**config.mk**
```make
export PLATFORM = ihp-sg13g2
export DESIGN_NAME = control_unit
export DESIGN_NICKNAME = d
export VERILOG_FILES = /design/src/rtl/control_unit.sv
export SDC_FILE = /design/constraint.sdc
export NUM_CORES = 1
export LEC_CHECK = 0
export BUFFER_PORTS_ARGS = -buffer_cell sg13g2_buf_1
export CAP_MARGIN = 25
export CORE_UTILIZATION = 45
export DETAILED_ROUTE_END_ITERATION = 7
export GPL_ROUTABILITY_DRIVEN = 0
export PLACE_DENSITY = 0.66
export SLEW_MARGIN = 20
export SYNTH_ARGS = -nofsm -noshare
export SYNTH_HDL_FRONTEND = slang
export SYNTH_SLANG_ARGS = --single-unit
```
**constraint.sdc**
```tcl
create_clock -name clock -period 1.9 [get_ports clock]
set_input_delay 0.095 -clock clock [delete_from_list [all_inputs] [get_ports clock]]
set_output_delay 0.095 -clock clock [all_outputs]
set_load 0.005 [all_outputs]
```
**src/rtl/control_unit.sv**
```systemverilog
// Hardwired Moore sequencer for the CPU datapath: fetch T0-T3, then per-opcode execute steps T4-T8.
// Optional feature macro: CTRL_MULDIV_EN enables the mul/div execute sequence (otherwise they halt).
module control_unit #(
  parameter int              OP_W    = 5,
  parameter logic [OP_W-1:0] ALU_ADD = 5'b00011
) (
  input  logic            clock,
  input  logic            clear,
  input  logic [OP_W-1:0] ir_op,
  input  logic            con,
  input  logic            stop,
  output logic            PCout,
  output logic            ZLowout,
  output logic            ZHighout,
  output logic            MDRout,
  output logic            HIout,
  output logic            LOout,
  output logic            InPortout,
  output logic            Cout,
  output logic            MAR_enable,
  output logic            MDR_enable,
  output logic            IR_enable,
  output logic            PC_enable,
  output logic            IncPC,
  output logic            Y_enable,
  output logic            Z_low_enable,
  output logic            Z_high_enable,
  output logic            HI_enable,
  output logic            LO_enable,
  output logic            Output_port_enable,
  output logic            CON_in,
  output logic            Read,
  output logic            Write,
  output logic            GRA,
  output logic            GRB,
  output logic            GRC,
  output logic            Rin,
  output logic            Rout,
  output logic            BAout,
  output logic            R15in,
  output logic [OP_W-1:0] operation,
  output logic            run
);

  localparam logic [OP_W-1:0] OP_LD   = 5'b00000;
  localparam logic [OP_W-1:0] OP_LDI  = 5'b00001;
  localparam logic [OP_W-1:0] OP_ST   = 5'b00010;
  localparam logic [OP_W-1:0] OP_ADD  = 5'b00011;
  localparam logic [OP_W-1:0] OP_SUB  = 5'b00100;
  localparam logic [OP_W-1:0] OP_AND  = 5'b00101;
  localparam logic [OP_W-1:0] OP_OR   = 5'b00110;
  localparam logic [OP_W-1:0] OP_ROR  = 5'b00111;
  localparam logic [OP_W-1:0] OP_ROL  = 5'b01000;
  localparam logic [OP_W-1:0] OP_SHR  = 5'b01001;
  localparam logic [OP_W-1:0] OP_SHRA = 5'b01010;
  localparam logic [OP_W-1:0] OP_SHL  = 5'b01011;
  localparam logic [OP_W-1:0] OP_ADDI = 5'b01100;
  localparam logic [OP_W-1:0] OP_ANDI = 5'b01101;
  localparam logic [OP_W-1:0] OP_ORI  = 5'b01110;
  localparam logic [OP_W-1:0] OP_DIV  = 5'b01111;
  localparam logic [OP_W-1:0] OP_MUL  = 5'b10000;
  localparam logic [OP_W-1:0] OP_NEG  = 5'b10001;
  localparam logic [OP_W-1:0] OP_NOT  = 5'b10010;
  localparam logic [OP_W-1:0] OP_BR   = 5'b10011;
  localparam logic [OP_W-1:0] OP_JR   = 5'b10100;
  localparam logic [OP_W-1:0] OP_JAL  = 5'b10101;
  localparam logic [OP_W-1:0] OP_IN   = 5'b10110;
  localparam logic [OP_W-1:0] OP_OUT  = 5'b10111;
  localparam logic [OP_W-1:0] OP_MFHI = 5'b11000;
  localparam logic [OP_W-1:0] OP_MFLO = 5'b11001;
  localparam logic [OP_W-1:0] OP_NOP  = 5'b11010;

  typedef enum logic [3:0] {
    S_RESET, S_T0, S_T1, S_T2, S_T3, S_T4, S_T5, S_T6, S_T7, S_T8, S_HALT
  } state_t;

  typedef enum logic [3:0] {
    C_RTYPE, C_IMM, C_LD, C_LDI, C_ST, C_BR, C_JR, C_JAL,
    C_MFHI, C_MFLO, C_IN, C_OUT, C_NOP, C_MULDIV, C_HALT
  } cls_t;

  typedef struct packed {
    logic            pc_out;
    logic            zlow_out;
    logic            zhigh_out;
    logic            mdr_out;
    logic            hi_out;
    logic            lo_out;
    logic            inport_out;
    logic            c_out;
    logic            mar_en;
    logic            mdr_en;
    logic            ir_en;
    logic            pc_en;
    logic            inc_pc;
    logic            y_en;
    logic            zlow_en;
    logic            zhigh_en;
    logic            hi_en;
    logic            lo_en;
    logic            outport_en;
    logic            con_in;
    logic            read;
    logic            write;
    logic            gra;
    logic            grb;
    logic            grc;
    logic            rin;
    logic            rout;
    logic            ba_out;
    logic            r15_in;
    logic [OP_W-1:0] operation;
  } ctrl_t;

  state_t          state, nxt_state;
  logic [OP_W-1:0] op_q, nxt_op;
  ctrl_t           ctrl_q;
  logic            run_q;
  cls_t            cls_cur, cls_new;
  logic [2:0]      step;

  function automatic cls_t op_class(input logic [OP_W-1:0] op);
    cls_t c;
    case (op)
      OP_LD:   c = C_LD;
      OP_LDI:  c = C_LDI;
      OP_ST:   c = C_ST;
      OP_ADD, OP_SUB, OP_AND, OP_OR, OP_ROR, OP_ROL, OP_SHR, OP_SHRA, OP_SHL,
      OP_NEG, OP_NOT:
               c = C_RTYPE;
      OP_ADDI, OP_ANDI, OP_ORI:
               c = C_IMM;
`ifdef CTRL_MULDIV_EN
      OP_DIV, OP_MUL: c = C_MULDIV;
`else
      OP_DIV, OP_MUL: c = C_HALT;
`endif
      OP_BR:   c = C_BR;
      OP_JR:   c = C_JR;
      OP_JAL:  c = C_JAL;
      OP_IN:   c = C_IN;
      OP_OUT:  c = C_OUT;
      OP_MFHI: c = C_MFHI;
      OP_MFLO: c = C_MFLO;
      OP_NOP:  c = C_NOP;
      default: c = C_HALT;
    endcase
    return c;
  endfunction

  // Number of execute steps (E1..En) for each instruction class.
  function automatic logic [2:0] n_steps(input cls_t c);
    logic [2:0] n;
    case (c)
      C_RTYPE, C_IMM, C_LDI:              n = 3'd3;
      C_LD, C_ST:                         n = 3'd5;
      C_BR, C_MULDIV:                     n = 3'd4;
      C_JAL:                              n = 3'd2;
      C_JR, C_MFHI, C_MFLO, C_IN, C_OUT:  n = 3'd1;
      default:                            n = 3'd0;
    endcase
    return n;
  endfunction

  function automatic logic [2:0] exec_step(input state_t s);
    logic [2:0] e;
    case (s)
      S_T4:    e = 3'd1;
      S_T5:    e = 3'd2;
      S_T6:    e = 3'd3;
      S_T7:    e = 3'd4;
      S_T8:    e = 3'd5;
      default: e = 3'd0;
    endcase
    return e;
  endfunction

  // Control set for a state/opcode pair; evaluated on the next state so outputs come straight from flops.
  function automatic ctrl_t decode(input state_t s, input logic [OP_W-1:0] op, input logic c);
    ctrl_t o;
    cls_t  k;
    logic [2:0] e;
    o = '0;
    k = op_class(op);
    e = exec_step(s);
    case (s)
      S_T0: begin o.pc_out = 1'b1; o.mar_en = 1'b1; o.inc_pc = 1'b1; end
      S_T1: o.read = 1'b1;
      S_T2: begin o.read = 1'b1; o.mdr_en = 1'b1; end
      S_T3: begin o.mdr_out = 1'b1; o.ir_en = 1'b1; end
      S_T4, S_T5, S_T6, S_T7, S_T8: begin
        case (k)
          C_RTYPE, C_IMM: begin
            case (e)
              3'd1: begin o.grb = 1'b1; o.rout = 1'b1; o.y_en = 1'b1; end
              3'd2: begin
                if (k == C_RTYPE) begin
                  o.grc  = 1'b1;
                  o.rout = 1'b1;
                end else begin
                  o.c_out = 1'b1;
                end
                o.operation = op;
                o.zlow_en   = 1'b1;
              end
              3'd3: begin o.zlow_out = 1'b1; o.gra = 1'b1; o.rin = 1'b1; end
              default: ;
            endcase
          end
          C_LD, C_LDI, C_ST: begin
            case (e)
              3'd1: begin o.grb = 1'b1; o.ba_out = 1'b1; o.y_en = 1'b1; end
              3'd2: begin o.c_out = 1'b1; o.operation = ALU_ADD; o.zlow_en = 1'b1; end
              3'd3: begin
                o.zlow_out = 1'b1;
                if (k == C_LDI) begin
                  o.gra = 1'b1;
                  o.rin = 1'b1;
                end else begin
                  o.mar_en = 1'b1;
                end
              end
              3'd4: begin
                o.mdr_en = 1'b1;
                if (k == C_LD) begin
                  o.read = 1'b1;
                end else begin
                  o.gra  = 1'b1;
                  o.rout = 1'b1;
                end
              end
              3'd5: begin
                if (k == C_LD) begin
                  o.mdr_out = 1'b1;
                  o.gra     = 1'b1;
                  o.rin     = 1'b1;
                end else begin
                  o.write = 1'b1;
                end
              end
              default: ;
            endcase
          end
          C_BR: begin
            case (e)
              3'd1: begin o.gra = 1'b1; o.rout = 1'b1; o.con_in = 1'b1; end
              3'd2: begin o.pc_out = 1'b1; o.y_en = 1'b1; end
              3'd3: begin o.c_out = 1'b1; o.operation = ALU_ADD; o.zlow_en = 1'b1; end
              // Branch is taken only if CON, captured in E1, is set when E4 is entered.
              3'd4: begin o.zlow_out = c; o.pc_en = c; end
              default: ;
            endcase
          end
          C_JR: begin o.gra = 1'b1; o.rout = 1'b1; o.pc_en = 1'b1; end
          C_JAL: begin
            if (e == 3'd1) begin
              o.pc_out = 1'b1;
              o.r15_in = 1'b1;
            end else begin
              o.gra   = 1'b1;
              o.rout  = 1'b1;
              o.pc_en = 1'b1;
            end
          end
          C_MFHI: begin o.hi_out = 1'b1; o.gra = 1'b1; o.rin = 1'b1; end
          C_MFLO: begin o.lo_out = 1'b1; o.gra = 1'b1; o.rin = 1'b1; end
          C_IN:   begin o.inport_out = 1'b1; o.gra = 1'b1; o.rin = 1'b1; end
          C_OUT:  begin o.gra = 1'b1; o.rout = 1'b1; o.outport_en = 1'b1; end
`ifdef CTRL_MULDIV_EN
          C_MULDIV: begin
            case (e)
              3'd1: begin o.gra = 1'b1; o.rout = 1'b1; o.y_en = 1'b1; end
              3'd2: begin
                o.grb       = 1'b1;
                o.rout      = 1'b1;
                o.operation = op;
                o.zlow_en   = 1'b1;
                o.zhigh_en  = 1'b1;
              end
              3'd3: begin o.zlow_out = 1'b1; o.lo_en = 1'b1; end
              3'd4: begin o.zhigh_out = 1'b1; o.hi_en = 1'b1; end
              default: ;
            endcase
          end
`endif
          default: ;
        endcase
      end
      default: ;
    endcase
    return o;
  endfunction

  always_comb begin
    nxt_state = state;
    nxt_op    = op_q;
    cls_cur   = op_class(op_q);
    cls_new   = op_class(ir_op);
    step      = exec_step(state);
    case (state)
      S_RESET: nxt_state = S_T0;
      S_T0:    nxt_state = S_T1;
      S_T1:    nxt_state = S_T2;
      S_T2:    nxt_state = S_T3;
      S_T3: begin
        nxt_op = ir_op;
        if (cls_new == C_HALT)
          nxt_state = S_HALT;
        else if (n_steps(cls_new) == 3'd0)
          nxt_state = stop ? S_HALT : S_T0;
        else
          nxt_state = S_T4;
      end
      S_T4, S_T5, S_T6, S_T7, S_T8: begin
        if (step >= n_steps(cls_cur))
          nxt_state = stop ? S_HALT : S_T0;
        else
          nxt_state = state_t'(state + 4'd1);
      end
      S_HALT:  nxt_state = S_HALT;
      default: nxt_state = S_RESET;
    endcase
  end

  // Stage boundary: state, latched opcode and the full control set all register together.
  always_ff @(posedge clock or negedge clear) begin
    if (!clear) begin
      state  <= S_RESET;
      op_q   <= '0;
      ctrl_q <= '0;
      run_q  <= 1'b0;
    end else begin
      state  <= nxt_state;
      op_q   <= nxt_op;
      ctrl_q <= decode(nxt_state, nxt_op, con);
      run_q  <= (nxt_state != S_RESET) && (nxt_state != S_HALT);
    end
  end

  assign PCout              = ctrl_q.pc_out;
  assign ZLowout            = ctrl_q.zlow_out;
  assign ZHighout           = ctrl_q.zhigh_out;
  assign MDRout             = ctrl_q.mdr_out;
  assign HIout              = ctrl_q.hi_out;
  assign LOout              = ctrl_q.lo_out;
  assign InPortout          = ctrl_q.inport_out;
  assign Cout               = ctrl_q.c_out;
  assign MAR_enable         = ctrl_q.mar_en;
  assign MDR_enable         = ctrl_q.mdr_en;
  assign IR_enable          = ctrl_q.ir_en;
  assign PC_enable          = ctrl_q.pc_en;
  assign IncPC              = ctrl_q.inc_pc;
  assign Y_enable           = ctrl_q.y_en;
  assign Z_low_enable       = ctrl_q.zlow_en;
  assign Z_high_enable      = ctrl_q.zhigh_en;
  assign HI_enable          = ctrl_q.hi_en;
  assign LO_enable          = ctrl_q.lo_en;
  assign Output_port_enable = ctrl_q.outport_en;
  assign CON_in             = ctrl_q.con_in;
  assign Read               = ctrl_q.read;
  assign Write              = ctrl_q.write;
  assign GRA                = ctrl_q.gra;
  assign GRB                = ctrl_q.grb;
  assign GRC                = ctrl_q.grc;
  assign Rin                = ctrl_q.rin;
  assign Rout               = ctrl_q.rout;
  assign BAout              = ctrl_q.ba_out;
  assign R15in              = ctrl_q.r15_in;
  assign operation          = ctrl_q.operation;
  assign run                = run_q;

endmodule

```
==> results of run 1 <==
## placed cells by master, fill, tap and decap left out, types with 2 or more instances in the layout
cell / synthesis / routed
nand2b_1: 11 / 11
and2_1: 12 / 12
a221oi_1: 11 / 11
nor4_1: 6 / 5
a21o_2: 2 / 2
nor3_1: 12 / 12
nor2_2: 2 / 2
a21o_1: 6 / 6
nand3b_1: 7 / 7
a21oi_1: 20 / 20
buf_2: 4 / 3
buf_4: 2 / 12
nor2b_1: 7 / 7
or2_1: 9 / 9
nor2_1: 22 / 22
and4_1: 3 / 3
inv_1: 15 / 15
nand2_1: 32 / 32
a21oi_2: 2 / 2
tielo: 1 / 4
buf_1: 9 / 81
inv_4: 2 / 2
dfrbpq_1: 40 / 39
nand3_1: 17 / 17
nand4_1: 11 / 11
xnor2_1: 2 / 2
o21ai_1: 36 / 36
a22oi_1: 8 / 8
## worst max-delay path by stage
stage / slack [ns] / endpoint / cells after the start / from
6_report: 0.09 / PCout$_DFF_PN0_ / 11 / op_q[1]$_DFF_PN0_
4_1_cts: 0.006 / operation[2]$_DFF_PN0_ / 10 / op_q[0]$_DFF_PN0_
3_3_place_gp: 0.07 / Z_low_enable$_DFF_PN0_ / 10 / op_q[0]$_DFF_PN0_
3_5_place_dp: 0.03 / operation[2]$_DFF_PN0_ / 10 / op_q[0]$_DFF_PN0_
5_1_grt: -0.02 / PCout$_DFF_PN0_ / 11 / op_q[1]$_DFF_PN0_
2_1_floorplan: 0.38 / operation[2]$_DFF_PN0_ / 10 / state[3]$_DFF_PN0_
## power breakdown
group | internal, mW | switching, mW | total [mW]
Sequential | 1.49 | 0.110 | 1.60
Clock | 0.173 | 0.178 | 0.352
Combinational | 0.830 | 1.38 | 2.21
Total | 2.50 | 1.67 | 4.16
## layout make-up
cell class              count  area (um2)
fillers                   616        4790
multi-input cells         245        2380
flip-flops and latches     40        1960
repair buffers             87         659
clock buffers               9         131
inverters                  17         103
tie cells                   4        29.0
## logic make-up (layout without fill, tap and decap cells)
logic type,count (synthesis),in the layout,share of synthesized area [%]
and+or+nand+nor,158,158,30.4
DFF,40,40,41.2
other,1,4,0.153
buffers and inverters,39,113,8.86
AOI/OAI and AO/OA,85,85,18.7
xor gates and xnor gates,2,2,0.611
## metrics by stage
stage          setup slack, ns  instances
2_1_floorplan            0.381        328
3_3_place_gp            0.0665        386
3_5_place_dp            0.0278        386
4_1_cts                0.00557        395
5_1_grt                -0.0172        402
6_report                0.0939        402
## critical path, stage by stage, from the launching register on
cell and delay, ns:
dfrbpq_1 0.22, buf_1 0.14, o21ai_1 0.15, nand4_1 0.15, a221oi_1 0.26, or3_1 0.15
nand3_1 0.09, a21o_2 0.18, inv_1 0.07, nand4_1 0.12, buf_4 0.11, nand3b_1 0.04
## layer usage
layer	wire (um)	global-route usage, %	vias up
Metal1	-	-	1335
Metal2	5150	20.4	1220
Metal3	4680	11.8	112
Metal4	644	0.244	0
Metal5	0	0	-
## timing repair
action                                  4_1_cts  5_1_grt
gates resized for setup                       0        3
setup buffers                                 0        7
hold endpoints to repair                      0        0
endpoints found under the setup margin        0       19
==> qor.txt, run 1 <==
I/O Pins: 44
required time of the critical path: 2.00 ns
Area contributors post-synth: dfrbpq_1 41%, o21ai_1 6.9%, nand2_1 4.9%
Final Hold Viols: 0
post-synth top area share: 41.2%
Post-Route WL: 10.5 mm
Slew @ Worst Pin: 0.333 ns
grt total ovfl: 0
R2R depth: 11
Post-CTS Hold Fix Bufs: 0
hold_sp: con
Die H: 138 um
# rows: 26
First DRT Iteration DRCs: 283
Die Area: 19,000 um2
synthesized cell area: 4750 um2
Yosys reg bits: 40
FF-to-FF setup slack: 0.09 ns
number of buffers created by CTS: 9
PortBufs: 39
Power Total: 4.16 mW
most frequent cell after synthesis: dfrbpq_1
Sum Neg Setup Slack: 0 ns
area post-placement: 5050 um2
CTS clk-pin slew, worst paths: 0.04 ns
Final setup viols: 0
antenna violation net count after detailed routing: 0
share of layout cells above drive strength 1: 7.46%
CTS sink count: 40
CTS Root Cell: buf_4
Top FF cell, synth: dfrbpq_1
via count: 2,667
GRT Resource Usage Total: 7.82%
worst r2r src: op_q[1]$_DFF_PN0_
Hold Slack: 0.115 ns
CP Class: reg -> reg
# H-tree levels: 3
wire per inst: 26.1 um
Leak: 315 nW
ant diodes: 0
Initial Utilization: 47.3%
Max Clk Rate: 0.554 GHz
nature of the critical path endpoint: flop
CP Launch Type: flop
Arr. time, crit path: 1.90 ns
Slew headroom: 86.7%
synth cell count leaders: 40 x dfrbpq_1, 36 x o21ai_1, 32 x nand2_1
first-pass GRT wire length: 16.9 mm
core area: 10,000 um2
initial antenna violation count: 0
crit path time final: 1.81 ns
CTS Buffer Depth: 2
CTS tree: built
design area: 5260 um2
worst skew pair latency: 0.22 ns
pins over their fanout limit: 0
Yosys warnings: 1
Worst Path Max Fanout: 7
Syn Area/Cell: 14.6 um2
DR vias/cell: 6.63
tap cells: 0
Layout Utilization: 52.3%
Nets: 413
maxcap violations: 0
Mapped Cells: 325
register area share after synthesis: 41.2%
Slew Viols, Final: 0
Unique masters post-synth: 37
Synth-to-Final Area Change: 10.7%
DRC violations left: 0
Final Cycle Share: 95.1%
drt pass-1 iters: 4
status: complete, no violations
Hold EP: ZLowout$_DFF_PN0_
Hold Crit Class: in -> reg
RR Endpoint: PCout$_DFF_PN0_
Pwr Density: 792 nW/um2
largest net degree at the start of global routing: 9
Post-DP HPWL: 8.45 mm
Die X: 138 um
Post-Route Skew: 0.00561 ns
Peak VDD IR: 0.00622 V
Min-Delay Path Depth: 4
vias in the first global route: 2,541
top cell type by total area after synthesis: dfrbpq_1
Power figures use the tool's default switching activity.
==> run 2, diff against run 1 <==
CORE_UTILIZATION = 25   (was 45)
PLACE_DENSITY = unset   (was 0.66)
==> run 2 against run 1 <==
  * Sequential power hardly changed
  * Global-route usage is 2.9 points lower
  * Critical path depth is 1 higher
  * Sequential cell count stayed put
  * Combinational power hardly changed
==> qor.txt, run 2 (same netlist as run 1, synthesis figures left out) <==
status: complete, no violations
Die H: 173 um
FILL cells: 1,308
Die X: 173 um
Switching Fraction: 40.1%
Arr. time, crit path: 1.89 ns
CP Class: reg -> reg
CP Launch Type: flop
RR Endpoint: operation[0]$_DFF_PN0_
Synth-to-Final Area Change: 11.3%
maxcap violations: 0
DR vias/cell: 6.63
FF-to-FF setup slack: 0.10 ns
I/O Pins: 44
CTS Root Cell: buf_4
Final Hold Viols: 0
Final Cycle Share: 94.6%
CTS tree: built
GRT Resource Usage Total: 4.92%
hold_sp: con
grt total ovfl: 0
first-pass GRT wire length: 17.2 mm
antenna violation net count after detailed routing: 0
Reg area: 1960 um2
DRC violations left: 0
Hold EP: ZLowout$_DFF_PN0_
core area: 18,700 um2
tap cells: 0
Pwr Density: 790 nW/um2
First DRT Iteration DRCs: 141
Metal2 WL: 5.41 mm
Slew @ Worst Pin: 0.290 ns
ant diodes: 0
combinational fraction of design power: 53.5%
most frequent cells in the layout: 85 x buf_1, 40 x dfrbpq_1, 36 x o21ai_1
Max Clk Rate: 0.556 GHz
via count: 2,699
required time of the critical path: 2.00 ns
CTS clk-pin slew, worst paths: 0.04 ns
pins over their fanout limit: 0
Post-CTS Hold Fix Bufs: 0
Nets: 418
nature of the critical path endpoint: flop
R2R depth: 12
crit path time final: 1.80 ns
PortBufs: 39
drt pass-1 iters: 4
Hold Slack: 0.123 ns
Final setup viols: 0
Hold Crit Class: in -> reg
share of layout cells above drive strength 1: 8.11%
worst skew pair latency: 0.22 ns
Worst Path Max Fanout: 7
number of buffers created by CTS: 9
Reg power frac: 38.1%
Post-DP HPWL: 8.67 mm
Die Area: 29,900 um2
CTS Buffer Depth: 2
Initial Utilization: 25.4%
# rows: 36
worst r2r src: op_q[2]$_DFF_PN0_
CTS sink count: 40
Clock Power Share: 8.4%
initial antenna violation count: 0
Pint: 2.50 mW
vias in the first global route: 2,656
Layout Utilization: 28.3%
routed length on Metal3: 4.71 mm
commonest non-fill, non-tap cell in the layout: buf_1
P_sw: 1.67 mW
Metal4 WL: 635 um
area of the multi-input gates: 2380 um2
wire per inst: 26.4 um
Min-Delay Path Depth: 4
Leak: 848 nW
Post-Route WL: 10.8 mm
# H-tree levels: 3
Peak VDD IR: 0.0147 V
Post-Route Skew: 0.00509 ns
Slew headroom: 88.4%
Slew Viols, Final: 0
largest net degree at the start of global routing: 9
## run 2: per-layer routing
metal	part of all wire, %	vias up	global-route usage, %
Metal3	44	104	7.49
Metal2	50	1252	12.8
Metal4	5.9	0	0
Metal1	-	1343	-
Metal5	0	-	0
## run 2: area by class of cell
type | count | area share [%]
tie | 4 | 0.549
timing repair buffer | 92 | 13.0
sequential | 40 | 37.1
inverter | 17 | 1.96
clock buffer | 9 | 2.47
multi-input combinational | 245 | 45.0
## run 2: critical path, stage by stage (launching register included)
cell,delay [ns]
dfrbpq_1,0.27
buf_2,0.15
or2_1,0.11
a21oi_2,0.08
buf_1,0.14
a221oi_1,0.15
o21ai_1,0.08
a221oi_1,0.24
and2_2,0.19
inv_4,0.04
nand3_1,0.05
buf_4,0.11
o21ai_1,0.07
## run 2: timing repair
action / in CTS / in global routing
setup endpoints to repair: 0 / 16
setup buffers: 0 / 9
resized for setup: 0 / 8
## run 2: per-stage QoR
| stage | area (um2) | total power, mW | cells | setup WS, ns | TNS (ns) |
|---|---|---|---|---|---|
| final | 5290 | 4.18 | 407 | 0.103 | 0 |
| after global routing | 5290 | 4.46 | 407 | -0.0139 | -0.0273 |
| after CTS | 5190 | 4.06 | 398 | 0.0810 | 0 |
| after detailed placement | 5060 | 3.70 | 389 | 0.0856 | 0 |
| after global placement | 5060 | 3.69 | 389 | 0.0785 | 0 |
| after floorplan | 4770 | 3.22 | 328 | 0.381 | 0 |
## run 2: how the worst max path moves through the flow
| stage | from | end | cells after the start |
|---|---|---|---|
| after floorplan | state[3]$_DFF_PN0_ | operation[2]$_DFF_PN0_ | 10 |
| after global placement | op_q[2]$_DFF_PN0_ | PCout$_DFF_PN0_ | 10 |
| after detailed placement | op_q[2]$_DFF_PN0_ | operation[0]$_DFF_PN0_ | 11 |
| after CTS | op_q[2]$_DFF_PN0_ | operation[0]$_DFF_PN0_ | 11 |
| after global routing | state[3]$_DFF_PN0_ | PCout$_DFF_PN0_ | 12 |
| final | op_q[2]$_DFF_PN0_ | operation[0]$_DFF_PN0_ | 12 |
## run 2: power by group through the flow
stage / logic [mW] / clock network (mW) / registers [mW]
final: 2.24 / 0.351 / 1.59
after global routing: 2.46 / 0.393 / 1.61
after CTS: 2.11 / 0.363 / 1.59
after detailed placement: 2.10 / 0 / 1.61
after global placement: 2.09 / 0 / 1.60
after floorplan: 1.64 / 0 / 1.58
==> run 3, diff against run 2 <==
CORE_MARGIN = 25   (was unset)
==> run 3 against run 2 <==
  * Cell count down 1.2%
  * Count of clock-buffer cells in the layout unchanged
  * Die area up 18%
  * Cell area down 0.93%
  * Clock power up 2%
  * First-iteration DRC count up 16%
  * Worst hold slack better by 0.0075 ns
  * Global-route usage down 0.82 points
  * Largest power group unchanged
==> qor.txt, run 3 (same netlist as run 1, synthesis figures left out) <==
CP Launch Type: flop
maxcap violations: 0
design area: 5240 um2
area post-placement: 5040 um2
nature of the critical path endpoint: flop
initial antenna violation count: 0
crit path time final: 1.81 ns
worst skew pair latency: 0.22 ns
Slew Viols, Final: 0
area of the multi-input gates: 2370 um2
setup ws final: 0.0945 ns
Post-Route Skew: 0.00840 ns
commonest non-fill, non-tap cell in the layout: buf_1
Die X: 188 um
FF-to-FF setup slack: 0.09 ns
Post-DP HPWL: 8.77 mm
Leak: 853 nW
Cells after DPL: 386
# rows: 36
# H-tree levels: 3
I/O Pins: 44
tap cells: 0
GRT Resource Usage Total: 4.10%
DR vias/cell: 6.71
Slew @ Worst Pin: 0.323 ns
Worst Path Max Fanout: 8
grt total ovfl: 0
Reg area: 1960 um2
DRC violations left: 0
Initial Utilization: 25.4%
wire per inst: 26.8 um
number of buffers created by CTS: 9
CTS tree: built
CTS Root Cell: buf_4
Nets: 413
Power Total: 4.13 mW
CTS sink count: 40
largest net degree at the start of global routing: 9
core area: 18,700 um2
most frequent cells in the layout: 81 x buf_1, 40 x dfrbpq_1, 36 x o21ai_1
Die Area: 35,300 um2
CP Class: reg -> reg
Final setup viols: 0
antenna violation net count after detailed routing: 0
share of layout cells above drive strength 1: 7.21%
Pwr Density: 789 nW/um2
Die H: 188 um
Slew headroom: 87.1%
ant diodes: 0
via count: 2,698
Post-Route WL: 10.8 mm
Hold Crit Class: in -> reg
First DRT Iteration DRCs: 164
fin cells: 402
status: complete, no violations
PortBufs: 39
CTS clk-pin slew, worst paths: 0.04 ns
FILL cells: 1,306
CTS Buffer Depth: 2
Max Clk Rate: 0.554 GHz
Peak VDD IR: 0.00764 V
post-place setup slack: 0.0736 ns
first-pass GRT wire length: 16.9 mm
Arr. time, crit path: 1.90 ns
vias in the first global route: 2,551
Synth-to-Final Area Change: 10.2%
Final Hold Viols: 0
pins over their fanout limit: 0
Layout Utilization: 28.0%
Final Cycle Share: 95.0%
required time of the critical path: 1.99 ns
drt pass-1 iters: 4
==> run 3: critical path, cell delays in order, from the launching register on <==
cell,delay (ns)
dfrbpq_1,0.25
buf_1,0.18
or2_1,0.13
a21oi_2,0.14
a221oi_1,0.18
o21ai_1,0.07
a221oi_1,0.28
and2_2,0.19
nand4_1,0.10
buf_2,0.12
o21ai_1,0.04
==> run 3: where the power goes <==
part	switching (mW)	internal [mW]
clock	0.184	0.174
sequential	0.0962	1.49
combinational	1.38	0.807
total	1.66	2.47
==> run 3: layer usage <==
| layer | vias to the layer above | GRT usage [%] | part of all wire, % | wire length [um] |
|---|---|---|---|---|
| Metal5 | - | 0 | 0.17 | 18 |
| Metal4 | 2 | 0.124 | 6.2 | 665 |
| Metal3 | 115 | 6.30 | 43 | 4660 |
| Metal2 | 1247 | 10.4 | 50 | 5450 |
| Metal1 | 1334 | - | - | - |
==> run 3: stage by stage <==
stage               hold WS [ns]  TNS [ns]
global route               0.122    -0.153
finish                     0.131         0
global placement           0.319         0
floorplan                  0.192         0
CTS                        0.122         0
detailed placement         0.320         0
==> run 3: final cells by class <==
class                      count  share of cell area, %
inverter                      17                   1.97
sequential                    40                   37.4
timing repair buffer          87                   12.4
multi-input combinational    245                   45.2
clock buffer                   9                   2.49
tie                            4                  0.554
==> run 3: worst paths after layout <==
kind / from / end / cells after the start
worst min register to register: state[3]$_DFF_PN0_ / Read$_DFF_PN0_ / 2
worst max register to register: op_q[4]$_DFF_PN0_ / MAR_enable$_DFF_PN0_ / 10
min in group asynchronous: clear / PCout$_DFF_PN0_ / 1
worst max-delay path: op_q[4]$_DFF_PN0_ / MAR_enable$_DFF_PN0_ / 10
max in group asynchronous: clear / CON_in$_DFF_PN0_ / 3
worst min-delay path: con / ZLowout$_DFF_PN0_ / 4
==> run 3: repair_timing <==
| action | in CTS | in global routing |
|---|---|---|
| hold buffers | 0 | 0 |
| setup buffers | 0 | 7 |
| gates resized for setup | 0 | 3 |
| setup endpoints to repair | 0 | 12 |
